<file path="src/rtl/decoder_pkg.sv">
// Shared definitions for the registered 3-to-8 one-hot decoder.
//   CODE_W        : width of a binary input code
//   ONEHOT_W      : width of the decoded one-hot word
//   fifo_state_t  : occupancy state of the code buffer
//   decode()      : binary code -> one-hot word
package decoder_pkg;

  localparam int unsigned CODE_W   = 3;
  localparam int unsigned ONEHOT_W = 8;

  typedef enum logic [1:0] {
    EMPTY,
    PARTIAL,
    FULL
  } fifo_state_t;

  function automatic logic [ONEHOT_W-1:0] decode(input logic [CODE_W-1:0] code);
    decode = ONEHOT_W'(1) << code;
  endfunction

endpackage

</file>
<file path="src/rtl/code_fifo.sv">
// Small synchronous FIFO holding binary codes for decoder_3x8_pipe.
//   clk, rst  : rising-edge clock, synchronous active-high reset
//   wr_en     : store wr_data at the write pointer (caller guarantees !full)
//   wr_data   : code to store
//   rd_en     : advance the read pointer (caller guarantees !empty)
//   rd_data   : code at the head of the FIFO (stored state only)
//   full      : DEPTH codes buffered
//   empty     : no codes buffered
module code_fifo
  import decoder_pkg::*;
#(
  parameter int unsigned DEPTH = 2
) (
  input  logic              clk,
  input  logic              rst,
  input  logic              wr_en,
  input  logic [CODE_W-1:0] wr_data,
  input  logic              rd_en,
  output logic [CODE_W-1:0] rd_data,
  output logic              full,
  output logic              empty
);

  localparam int unsigned PTR_W = $clog2(DEPTH);
  localparam int unsigned CNT_W = PTR_W + 1;

  logic [CODE_W-1:0] r_mem [DEPTH];
  logic [PTR_W-1:0]  r_wr_ptr;
  logic [PTR_W-1:0]  r_rd_ptr;
  logic [CNT_W-1:0]  r_count;

  // Storage carries no reset; validity is tracked by r_count alone.
  always_ff @(posedge clk) begin
    if (wr_en) begin
      r_mem[r_wr_ptr] <= wr_data;
    end
  end

  always_ff @(posedge clk) begin
    if (rst) begin
      r_wr_ptr <= '0;
      r_rd_ptr <= '0;
      r_count  <= '0;
    end else begin
      if (wr_en) begin
        r_wr_ptr <= r_wr_ptr + 1'b1;
      end
      if (rd_en) begin
        r_rd_ptr <= r_rd_ptr + 1'b1;
      end
      case ({wr_en, rd_en})
        2'b10:   r_count <= r_count + 1'b1;
        2'b01:   r_count <= r_count - 1'b1;
        default: r_count <= r_count;
      endcase
    end
  end

  assign rd_data = r_mem[r_rd_ptr];
  assign full    = (r_count == CNT_W'(DEPTH));
  assign empty   = (r_count == '0);

endmodule

</file>
<file path="src/rtl/decoder_3x8_pipe.sv">
// Registered 3-to-8 one-hot decoder with valid/ready on both sides.
// Codes are buffered in code_fifo; Y is decoded from the FIFO head, so
// there is no combinational path from In to Y.
//   clk, rst   : rising-edge clock, synchronous active-high reset
//   en         : input-side enable; low stalls intake, output still drains
//   In         : 3-bit binary code, in_valid/in_ready handshake
//   Y          : one-hot of head code, 8'h00 when out_valid is low
//   out_valid  : Y holds a word; out_ready takes it
//   out_cnt    : words delivered, modulo 2^CNT_W
// Optional build macro PARITY_CHECK_EN adds In_par (even parity over
// {In_par, In}) and sticky par_err; bad-parity words are consumed but
// not stored.
module decoder_3x8_pipe
  import decoder_pkg::*;
#(
  parameter int unsigned DEPTH = 2,
  parameter int unsigned CNT_W = 8
) (
  input  logic                clk,
  input  logic                rst,
  input  logic                en,
  input  logic [CODE_W-1:0]   In,
  input  logic                in_valid,
  output logic                in_ready,
  output logic [ONEHOT_W-1:0] Y,
  output logic                out_valid,
  input  logic                out_ready,
  output logic [CNT_W-1:0]    out_cnt
`ifdef PARITY_CHECK_EN
  ,
  input  logic                In_par,
  output logic                par_err
`endif
);

  fifo_state_t       w_state;
  logic              w_full;
  logic              w_empty;
  logic              w_push;
  logic              w_store;
  logic              w_pop;
  logic [CODE_W-1:0] w_head;
  logic [CNT_W-1:0]  r_out_cnt;

  always_comb begin
    w_state = PARTIAL;
    if (w_empty) begin
      w_state = EMPTY;
    end else if (w_full) begin
      w_state = FULL;
    end
  end

  // in_ready ignores out_ready: a full buffer never lets a word slip through.
  assign in_ready  = en & ~rst & (w_state != FULL);
  assign out_valid = (w_state != EMPTY);
  assign w_push    = in_valid & in_ready;
  assign w_pop     = out_valid & out_ready;

`ifdef PARITY_CHECK_EN
  logic w_par_ok;
  logic r_par_err;

  assign w_par_ok = ~(^{In_par, In});
  assign w_store  = w_push & w_par_ok;

  always_ff @(posedge clk) begin
    if (rst) begin
      r_par_err <= 1'b0;
    end else if (w_push && !w_par_ok) begin
      r_par_err <= 1'b1;
    end
  end

  assign par_err = r_par_err;
`else
  assign w_store = w_push;
`endif

  code_fifo #(
    .DEPTH (DEPTH)
  ) u_fifo (
    .clk     (clk),
    .rst     (rst),
    .wr_en   (w_store),
    .wr_data (In),
    .rd_en   (w_pop),
    .rd_data (w_head),
    .full    (w_full),
    .empty   (w_empty)
  );

  always_ff @(posedge clk) begin
    if (rst) begin
      r_out_cnt <= '0;
    end else if (w_pop) begin
      r_out_cnt <= r_out_cnt + 1'b1;
    end
  end

  assign out_cnt = r_out_cnt;
  assign Y       = out_valid ? decode(w_head) : '0;

endmodule

</file>
<file path="config.mk">
export PLATFORM = ihp-sg13g2
export DESIGN_NAME = decoder_3x8_pipe
export DESIGN_NICKNAME = d
export VERILOG_FILES = /design/src/rtl/decoder_pkg.sv /design/src/rtl/code_fifo.sv /design/src/rtl/decoder_3x8_pipe.sv
export SDC_FILE = /design/constraint.sdc
export NUM_CORES = 1
export LEC_CHECK = 0
export ABC_AREA = 1
export CAP_MARGIN = 20
export CORE_AREA = 20 20 83 86
export CTS_BUF_LIST = sg13g2_buf_16
export DETAILED_ROUTE_END_ITERATION = 8
export DIE_AREA = 0 0 103 106
export DONT_BUFFER_PORTS = 1
export PLACE_DENSITY = 0.59
export SYNTH_ARGS = -nofsm -noshare
export SYNTH_HDL_FRONTEND = slang
export SYNTH_SLANG_ARGS = --single-unit
</file>
<file path="constraint.sdc">
create_clock -name clk -period 2.9 [get_ports clk]
set_input_delay 0.29 -clock clk [delete_from_list [all_inputs] [get_ports clk]]
set_output_delay 0.29 -clock clk [all_outputs]
set_load 0.01 [all_outputs]
</file>
==> results of run 1 <==
==> cell usage after synthesis (all sizes together) <==
cell / number / area [µm²]
nor2: 25 / 189
nand2: 20 / 149
dfrbpq: 19 / 931
inv: 15 / 81.6
nand2b: 8 / 78.0
nor2b: 7 / 74.4
nor3: 7 / 63.5
a21oi: 6 / 54.4
o21ai: 6 / 54.4
nand3: 4 / 36.3
xnor2: 2 / 29.0
and2: 1 / 9.07
buf: 1 / 7.26
tiehi: 1 / 7.26
==> registers in the layout, summed over array words and instances, names as in the netlist, named ones only <==
name	cells
u_fifo.r_count	2
u_fifo.r_rd_ptr	1
u_fifo.r_mem	6
u_fifo.r_wr_ptr	1
out_cnt	8
==> final cells by class <==
| cell class | instances | area (µm²) |
|---|---|---|
| multi-input combinational | 86 | 737 |
| clock buffer | 5 | 227 |
| clock inverter | 1 | 5.44 |
| fill | 219 | 1650 |
| tie | 19 | 138 |
| sequential | 19 | 931 |
| inverter | 15 | 81.6 |
==> cells by family (layout without fill, tap and decap cells) <==
| kind of cell | count (synthesis) | count (layout) | share of synthesized area, % |
|---|---|---|---|
| xor gates and xnor gates | 2 | 2 | 1.65 |
| buffers and inverters | 16 | 21 | 5.04 |
| AOI/OAI and AO/OA | 12 | 12 | 6.17 |
| and+or+nand+nor | 72 | 72 | 34.0 |
| other | 1 | 19 | 0.412 |
| DFF | 19 | 19 | 52.8 |
==> per-stage QoR <==
step | util [%] | worst slack, ns | total power [mW] | instances | area (µm²)
2_1_floorplan | - | 1.92 | 0.618 | 140 | 1890
3_3_place_gp | 50.0 | 1.81 | 0.648 | 139 | 1890
3_5_place_dp | 50.0 | 1.80 | 0.657 | 139 | 1890
4_1_cts | 56.2 | 1.77 | 0.998 | 145 | 2120
5_1_grt | 56.2 | 1.68 | 1.04 | 145 | 2120
6_report | 56.2 | 1.80 | 0.990 | 145 | 2120
==> path summary, 6_finish.rpt <==
path | startpoint | end | slack [ns]
setup / recovery | register | Y[6] | 1.80
hold / removal | rst | u_fifo.r_count[1] | 0.21
setup reg to reg | u_fifo.r_count[0] | out_cnt[7] | 1.84
hold reg to reg | u_fifo.r_rd_ptr | register | 0.28
==> power breakdown <==
part | switching, mW | total (mW) | internal, mW
Clock | 0.0855 | 0.337 | 0.252
Combinational | 0.107 | 0.176 | 0.0698
Sequential | 0.0314 | 0.476 | 0.445
Total | 0.224 | 0.990 | 0.766
==> routing by layer <==
metal	up-vias	GRT usage, %	wire length [µm]
Metal5	-	0	0
Metal1	422	-	-
Metal2	312	9.89	1430
Metal3	6	7.27	1430
Metal4	0	0	14
==> run summary, run 1 <==
For the finished layout, the period the worst path requires is 1.10 ns. TritonCTS built the clock tree. The clock slew seen by the registers of the worst setup and hold paths is 0.02 ns. The fraction of layout instances using a drive strength above 1 works out to 8.28%. The count of inserted tapcells came out at 0.

The number of cells traversed by the worst register-to-register path is 7. Average cell area after synthesis: 14.5 µm². Initial antenna violation count: 0.

The slowest stage of the critical path belongs to the cell sg13g2_dfrbpq_1. The run gives 2.61 ns as the required time at the worst-slack endpoint. STA classifies the critical path startpoint as a register. The worst hold path depth was 1; the number of register bits inferred by synthesis was 19. Across all layers, the routed design uses 740 vias. The die is 103 µm wide. The run gives 0 as the post-route antenna net violation count. The fraction of the yosys area taken by sequential cells is 52.8%.

The library cell used most frequently in the layout, excluding fill and tap cells, is sg13g2_nor2_1. The cell count after synthesis came out at 122. Broken down by cell family, the worst path's largest delay share belongs to simple AND/OR/NAND/NOR gates.

The post-route setup TNS is 0 ns, and the total count of hold-check failures in the final report is 0. The DRC violation count after routing was 0; the placeable core region was 3770 µm². Entering global routing, the biggest net connects 12 pins. Power density over the cells: 467 nW/µm². On the worst path, the slowest cell contributes a delay of 0.24 ns. In this run the vertical extent of the chip is 106 µm. The number of inserted diodes was 0; the measured slew at the worst slew-check pin was 0.175 ns. The logs give 0 for the number of max-cap violations and 0 for the cts-stage hold buffer count. The critical path class was register to primary output. The tools report the number of pins with negative max-slew slack in the final report as 0.

The root buffer cell chosen for the clock tree is sg13g2_buf_16. The total congestion overflow is 0, and the number of iterations in the first detailed-routing pass is 3. Global routing used 4.20% of the available tracks across all layers.

STA classifies the critical path endpoint as a primary output. The tools report the total number of clock tree sinks as 19. Clock tree synthesis inserted a total of 5 buffers. The half-perimeter wire length after detailed placement was 2360 µm. After detailed routing, the number of vias per cell comes to 5.10. Of all nets on the critical path, the largest fanout is 6.

The total number of cells along the worst setup path is 5. In this run the static leakage power is 112 nW. The number of global-route vias before repair is 794, and the number of warnings reported in the yosys synthesis log is 1. Leaving out fill and tap cells, the most frequent cells in the layout are sg13g2_nor2_1 (23), sg13g2_nand2_1 (19), sg13g2_dfrbpq_1 (19), sg13g2_tiehi (19), sg13g2_inv_1 (16). The maximum buffer depth of the clock tree came out at 2. Setup violations remaining at the end of the flow were counted as 0.

Between clock sinks in the finished design, the worst skew comes to 0.000854 ns. The number of top-level pins was 26; the violation count after the first detailed-routing iteration was 16. After synthesis the cells add up to 1760 µm².

Setup repair after global routing left no endpoint under its margin. After detailed routing, the average wire length per cell comes to 19.9 µm. The combined buffer and inverter count along the critical path is 1, and the worst-case vdd ir drop is 5.14 mV.

The initial utilization of the core area, before any placement, comes to 46.7%. The number of setup buffers added after CTS is 0. The net count of the finished layout is 154.

The cell occurring most often along the worst timing path is sg13g2_nor2_1. Count of input and output buffers: 0. The die covers 10900 µm². The weighted congestion at the end of routability-driven global placement came out at 0.573. The number of different library cells in the post-synthesis netlist was 18; the period utilization was 38.0%.

The row count is 16, and the first-pass GRT wire length is 4740 µm. The logs give 0.13 ns for the source-to-sink clock delay at the later pin of the worst-skew pair and 93.0% for the remaining max-slew budget at the tightest pin. Walking the worst path, the cells encountered are nor2_1 -> nand2b_1 -> inv_1 -> nand2_1 -> nor2_1. The H-tree was split into 2 levels. Gates resized during post-CTS repair numbered 0. The tools report the arrival time of the worst setup path as 0.81 ns. The worst hold path belongs to the class primary input to register.

The aggregate routed wire length is 2880 µm, and the area growth from synthesis to layout is 20.2%. The number of max-fanout violations in the final report was 0. The run gives 907 MHz as the maximum clock frequency. The flow ran to the end, and the final reports show no timing, DRC or antenna violations.

Hold is met by 0.211 ns.
No activity file was read; power rests on OpenSTA's default activity.
==> inputs of run 2 (changes only) <==
- clock period: 2.9 -> 1.1 ns (I/O delays scaled with it)
==> run 2 against run 1 <==
Compared with the run above:
- register-to-register slack worse by 1.7 ns
- critical path depth is 2 higher
- sequential share of layout area is 0.52 points lower
- final cell count is 2.1% higher
- non-clock buffer count is 3 higher
- critical path type is now register to register
==> run summary, run 2 (synthesis gave the netlist of run 1 again) <==
The worst stage delay on the critical path works out to 0.23 ns (about the same). The post-detailed-route via-to-cell ratio works out to 5.20 (+1.9%). In this run the critical register-to-register path is captured at out_cnt[7]. The placeable core region was 3770 µm² (unchanged). The worst setup path is of the register to register kind. The count of inserted tapcells came out at 0 (unchanged). The DRC violation count after routing came out at 0 (unchanged). Period utilization: 91.1%. Source-to-sink clock delay at the later pin of the worst-skew pair: 0.13 ns (about the same).

The maximum clock skew at final layout was 0.000260 ns (-0.000594 ns). The number of cells traversed by the worst register-to-register path was 7 (unchanged). The die area is 10900 µm² (unchanged), and the total power draw is 2.61 mW (+160%). The number of pins with negative max-slew slack in the final report was 0 (unchanged); the power density over the cells was 1210 nW/µm² (+160%). The half-perimeter wire length after detailed placement is 2300 µm (-2.9%), and the final routed wire length divided by cell count is 18.7 µm (-6.0%).

The number of global-route vias before repair was 791 (-0.38%); the vertical die dimension was 106 µm (unchanged). The run gives 0 (unchanged) as the number of setup violations in the final report. The worst-case vdd ir drop was 7.72 mV (+50%).

The run gives 26 (unchanged) as the number of top-level pins. The number of max-cap violations came out at 0 (unchanged). TritonCTS built the clock tree. The maximum buffer depth of the clock tree was 2 (unchanged); the fraction of layout instances using a drive strength above 1 was 8.78% (+0.51 points).

Slack of the critical path: 0.0984 ns (-1.70 ns). Setup repair after global routing left no endpoint under its margin. For the number of inserted diodes, the log shows 0 (unchanged).

Post-route minimum period: 1.00 ns. The critical path launch point was u_fifo.r_count[0]. The tools report the number of max-fanout violations in the final report as 0 (unchanged). The worst setup path is captured at a register. The run gives 1.11 ns (-1.50 ns) as the required time at the worst-slack endpoint.

The maximum level of the CTS H-tree came out at 2 (unchanged). Leaving out fill and tap cells, the most frequent cells in the layout are sg13g2_nor2_1 (23), sg13g2_dfrbpq_1 (19), sg13g2_tiehi (19). Cell at the slowest stage of the critical path: sg13g2_dfrbpq_1. The tools report the final core area utilization as 56.8% (+0.67 points).

The count of input and output buffers was 0 (unchanged). The initial antenna violation count is 0 (unchanged). The logs give 0 (unchanged) for the cts-stage hold buffer count and 12 (unchanged) for the largest net degree at the start of global routing. The worst setup slack after placement is 0.101 ns (-1.69 ns), and the violation count after the first detailed-routing iteration is 28 (+12).

The post-route antenna net violation count is 0 (unchanged), and the number of nets at the end of the flow is 157 (+1.9%). The run gives 4620 µm (-2.6%) as the first-pass GRT wire length. In this run the critical register-to-register path is launched from u_fifo.r_count[0]. The startpoint of the lowest-slack hold path was rst. The total congestion overflow was 0 (unchanged); the maximum fanout along the worst path was 5 (-1). Timing would allow up to 998 MHz. The post-route cell area is 2140 µm² (+1.2%).

Following the worst setup path forward leads to its endpoint at out_cnt[7]. The tools report the total number of clock tree sinks as 19 (unchanged). The run gives 1900 µm² (+0.77%) as the placed cell area. Most common cell after layout, fill and taps aside: sg13g2_nor2_1. The critical path launch point type was a register.

The initial cell density of the core came out at 46.7% (unchanged). The worst reg-to-reg setup slack is 0.1 ns (-1.74 ns), and the flip-flop count of the largest register, all copies and words added is 8 (unchanged). The arrival time of the worst setup path came out at 1.02 ns (+0.21 ns). The clock slew seen by the registers of the worst setup and hold paths works out to 0.02 ns (about the same). In this run the clock root is driven by a sg13g2_buf_16. The remaining max-slew budget at the tightest pin was 93.9% (+0.89 points). The run gives 3.99% (-0.21 points) as the global-route usage over all layers. The measured slew at the worst slew-check pin is 0.153 ns (-0.0222 ns).

Path category of the worst min-delay check: primary input to register. For the via count of the routed design, the log shows 770 (+4.1%). The flow ran to the end, and the final reports show no timing, DRC or antenna violations. Walking the worst path, the cells encountered are nor2_2 -> nor2b_2 -> nand3_1 -> nor2b_2 -> nand2_2 -> nand2b_2 -> nor2b_2. Among the stages of the critical path, the cell type that occurs most often is sg13g2_nor2b_2.

The total CTS buffers was 5 (unchanged). The die extent in x is 103 µm (unchanged). The static power due to leakage is 111 nW (-0.34%).

The post-route setup TNS is 0 ns (unchanged). The number of iterations in the first detailed-routing pass was 4 (+1); the aggregate routed wire length was 2770 µm (-4.0%). The tools report the weighted congestion at the end of routability-driven global placement as 0.569 (-0.72%).

The total count of hold-check failures in the final report is 0 (unchanged), and the area growth from synthesis to layout is 21.6%. The row count is 16 (unchanged).
==> run 2: what timing repair did <==
item | CTS | global route
gates resized for setup | 0 | 1
setup buffers | 0 | 1
endpoints found under the setup margin | 0 | 1
==> run 2: worst min path at each step <==
stage	end	slack (ns)	cells past startpoint
2_1_floorplan	u_fifo.r_mem[1][0]	0.22	2
3_3_place_gp	u_fifo.r_count[1]	0.17	1
3_5_place_dp	u_fifo.r_count[1]	0.18	1
4_1_cts	u_fifo.r_count[1]	0.03	1
5_1_grt	u_fifo.r_count[1]	0.04	1
6_report	u_fifo.r_count[1]	0.03	1
==> run 2: layer usage <==
layer	global-route usage (%)	part of all wire [%]	routed length, µm	up-vias
Metal1	-	-	-	429
Metal2	9.70	48	1340	338
Metal3	6.68	51	1420	3
Metal4	0	0.54	15	0
Metal5	0	0	0	-
==> run 2: cell type report <==
class | instances | area (µm²)
clock inverter | 1 | 5.44
sequential | 19 | 931
multi-input combinational | 86 | 740
fill | 215 | 1630
inverter | 15 | 81.6
timing repair buffer | 3 | 21.8
clock buffer | 5 | 227
tie | 19 | 138
==> run 2: critical path, delay by kind of cell, from the launching register on <==
family	cells	cell delay, ns
simple gates	7	0.67
flops	1	0.23
==> run 2: metrics by stage <==
stage / hold WS, ns / instances
after global routing: 0.0368 / 148
after global placement: 0.170 / 141
final: 0.0348 / 148
after floorplan: 0.224 / 140
after CTS: 0.0336 / 147
after detailed placement: 0.177 / 141
==> run 2: report_power, final <==
| part | internal, mW | switching [mW] |
|---|---|---|
| sequential | 1.17 | 0.0732 |
| clock | 0.663 | 0.217 |
| combinational | 0.192 | 0.288 |
==> inputs of run 3 (changes only) <==
- clock period: 1.1 -> 0.95 ns (I/O delays scaled with it)
==> run 3 against run 2 <==
Compared with the run above:
- global-route usage increased by 0.26 points
- combinational power increased by 40%
- largest cell class unchanged
- clock-buffer cell count unchanged
- power increased by 21%
==> run summary, run 3 (synthesis gave the netlist of run 1 again) <==
The flow ran to the end, and the final reports show no timing, DRC or antenna violations. The post-route minimum period came out at 0.924 ns (-0.0780 ns). The flip-flop count of the largest register, all copies and words added is 8 (unchanged), and the first-pass GRT wire length is 4750 µm (+3.0%). The maximum fanout along the worst path is 4 (-1). Number of iterations in the first detailed-routing pass: 4 (unchanged).

For the placeable core region, the log shows 3770 µm² (unchanged). For the total CTS buffers, the log shows 5 (unchanged). The post-route antenna net violation count is 0 (unchanged), and the initial antenna violation count is 0 (unchanged). For the via count of the routed design, the log shows 784 (+1.8%). The logs give 0.569 (about the same) for the weighted congestion at the end of routability-driven global placement and 10900 µm² (unchanged) for the die area.

The run gives 3040 µm (+10%) as the aggregate routed wire length. The tools report the maximum clock frequency as 1080 MHz (+8.4%). Total power draw: 3.14 mW (+21%).

In this run the worst setup path begins at u_fifo.r_count[0]. The count of input and output buffers was 0 (unchanged); the total congestion overflow was 0 (unchanged). The maximum level of the CTS H-tree was 2 (unchanged). The Metal4 wire length was 6 µm (-60%). The worst setup path is launched from a register.

The initial cell density of the core came out at 46.7% (unchanged). The run gives 0.0265 ns (-0.0720 ns) as the slack of the critical path. The power density over the cells is 1370 nW/µm² (+13%), and the number of pins with negative max-slew slack in the final report is 0 (unchanged). The fraction of layout instances using a drive strength above 1 was 20.9% (+12 points); the final routed wire length divided by cell count was 19.3 µm (+3.0%). The required time at the worst-slack endpoint was 0.97 ns (-0.14 ns). The logs give 0.000847 ns (+0.000587 ns) for the maximum clock skew at final layout and -0.00962 ns (-0.111 ns) for the worst setup slack after placement. The number of max-cap violations is 0 (unchanged), and the static power due to leakage is 104 nW (-6.5%). In this run the worst setup path terminates at out_cnt[7]. The path category of the worst min-delay check was primary input to register. The run gives 2 (unchanged) as the maximum buffer depth of the clock tree. For the length of routed Metal3 wiring, the log shows 1420 µm (about the same). The number of cells traversed by the worst register-to-register path is 7 (unchanged), and the die extent in x is 103 µm (unchanged).

The run gives 0 (unchanged) as the number of max-fanout violations in the final report. The top cell types in the final layout, fill and taps aside, are sg13g2_tiehi (19), sg13g2_nand2_1 (16), sg13g2_dfrbpq_1 (16). The largest net degree at the start of global routing was 12 (unchanged).

The worst reg-to-reg setup slack was 0.03 ns (-0.07 ns); the source-to-sink clock delay at the later pin of the worst-skew pair was 0.13 ns (about the same). The setup path with the least slack is of type register to register. The vertical die dimension is 106 µm (unchanged). The post-detailed-route via-to-cell ratio was 4.96 (-4.6%); the post-placement cell count was 146 (+3.5%). The run gives 4.25% (+0.26 points) as the global-route usage over all layers. The run gives 19 (unchanged) as the total number of clock tree sinks. The library cell used most frequently in the layout, excluding fill and tap cells, is sg13g2_tiehi. Worst-case vdd ir drop: 14.4 mV (+86%). In this run the critical register-to-register path is launched from u_fifo.r_count[0]. The clock slew seen by the registers of the worst setup and hold paths is 0.02 ns (about the same). Setup repair after global routing could not meet its margin everywhere.

The measured slew at the worst slew-check pin is 0.158 ns (+0.00484 ns). The post-route setup TNS came out at 0 ns (unchanged). The half-perimeter wire length after detailed placement was 2400 µm (+4.4%); the violation count after the first detailed-routing iteration was 26 (-7.1%). Wire length on Metal2: 1620 µm (+21%). The startpoint of the lowest-slack hold path was rst. The row count was 16 (unchanged); the period utilization was 97.2% (+6.2 points). Non-filler instance count after layout: 158 (+6.8%). The worst flop-to-flop path endpoint is out_cnt[7]. The number of setup violations in the final report was 0 (unchanged); the number of top-level pins was 26 (unchanged). The arrival time of the worst setup path is 0.94 ns (-0.08 ns). TritonCTS built the clock tree. The number of inserted diodes was 0 (unchanged); the final core area utilization was 60.6% (+3.8 points). The kind of end point of the critical path was a register. The area growth from synthesis to layout is 29.7%. For the total count of hold-check failures in the final report, the log shows 0 (unchanged). The DRC violation count after routing is 0 (unchanged). In this run the clock root is driven by a sg13g2_buf_16. The tools report the number of global-route vias before repair as 769 (-2.8%).

The number of nets at the end of the flow was 167 (+6.4%). The count of inserted tapcells came out at 0 (unchanged). The tools report the remaining max-slew budget at the tightest pin as 93.7% (-0.19 points).
==> run 3: cell types whose count changed in the layout (fill, tap and decap cells not counted), moves of 2 or more <==
cell / previous run / this run
sg13g2_buf_1: 3 / 12
sg13g2_nand2_1: 18 / 16
sg13g2_nor3_2: 0 / 2
sg13g2_nand2_2: 2 / 4
sg13g2_inv_1: 16 / 14
sg13g2_nor2_1: 23 / 15
sg13g2_dfrbpq_1: 19 / 16
sg13g2_inv_2: 0 / 2
sg13g2_nor2_2: 2 / 10
sg13g2_dfrbpq_2: 0 / 3
sg13g2_nor3_1: 7 / 5
==> run 3: worst min path at each step <==
stage,endpoint,depth (start not counted),slack (ns)
after global placement,u_fifo.r_count[1],1,0.16
after global routing,u_fifo.r_count[1],1,0.01
after floorplan,u_fifo.r_mem[1][0],2,0.21
after CTS,u_fifo.r_count[1],1,0.01
after detailed placement,u_fifo.r_count[1],1,0.16
final,u_fifo.r_count[1],1,0.02
==> run 3: timing repair <==
item                       in CTS  in global routing
setup buffers                   2                  4
hold buffers                    0                  0
cloned                          0                  0
hold endpoints to repair        0                  0
gates resized for setup         1                 20
setup endpoints to repair       1                 17
pin swaps                       0                  3
==> run 3: cell type report <==
type	count	area, µm²
flip-flops and latches	19	936
clock inverters	1	5.44
repair buffers	13	96.2
fillers	210	1490
inverters	15	85.3
clock buffers	5	227
tie cells	19	138
multi-input cells	86	800
==> run 3: through the flow <==
step / cell area, µm² / hold slack, ns
2_1_floorplan: 1890 / 0.209
4_1_cts: 2190 / 0.0137
6_report: 2290 / 0.0152
5_1_grt: 2290 / 0.00995
3_5_place_dp: 1940 / 0.157
3_3_place_gp: 1940 / 0.155
==> run 3: metal layers <==
metal | global-route usage, % | part of all wire [%] | vias up
Metal5 | 0 | 0 | -
Metal4 | 0 | 0.20 | 0
Metal3 | 6.68 | 47 | 2
Metal2 | 10.9 | 53 | 333
Metal1 | - | - | 449
==> run 3: report_power, final <==
part           internal [mW]  switching (mW)
registers               1.37          0.0817
clock network          0.768           0.257
logic                  0.272           0.399
total                   2.41           0.737
==> run 3: worst max-delay path, cell delays in order, from the launching register on <==
cell	delay, ns
sg13g2_dfrbpq_2	0.19
sg13g2_nor2_2	0.05
sg13g2_nor2b_2	0.09
sg13g2_nand3_1	0.16
sg13g2_nor2b_2	0.12
sg13g2_nand2_2	0.08
sg13g2_nand2b_2	0.03
sg13g2_nor2b_2	0.09
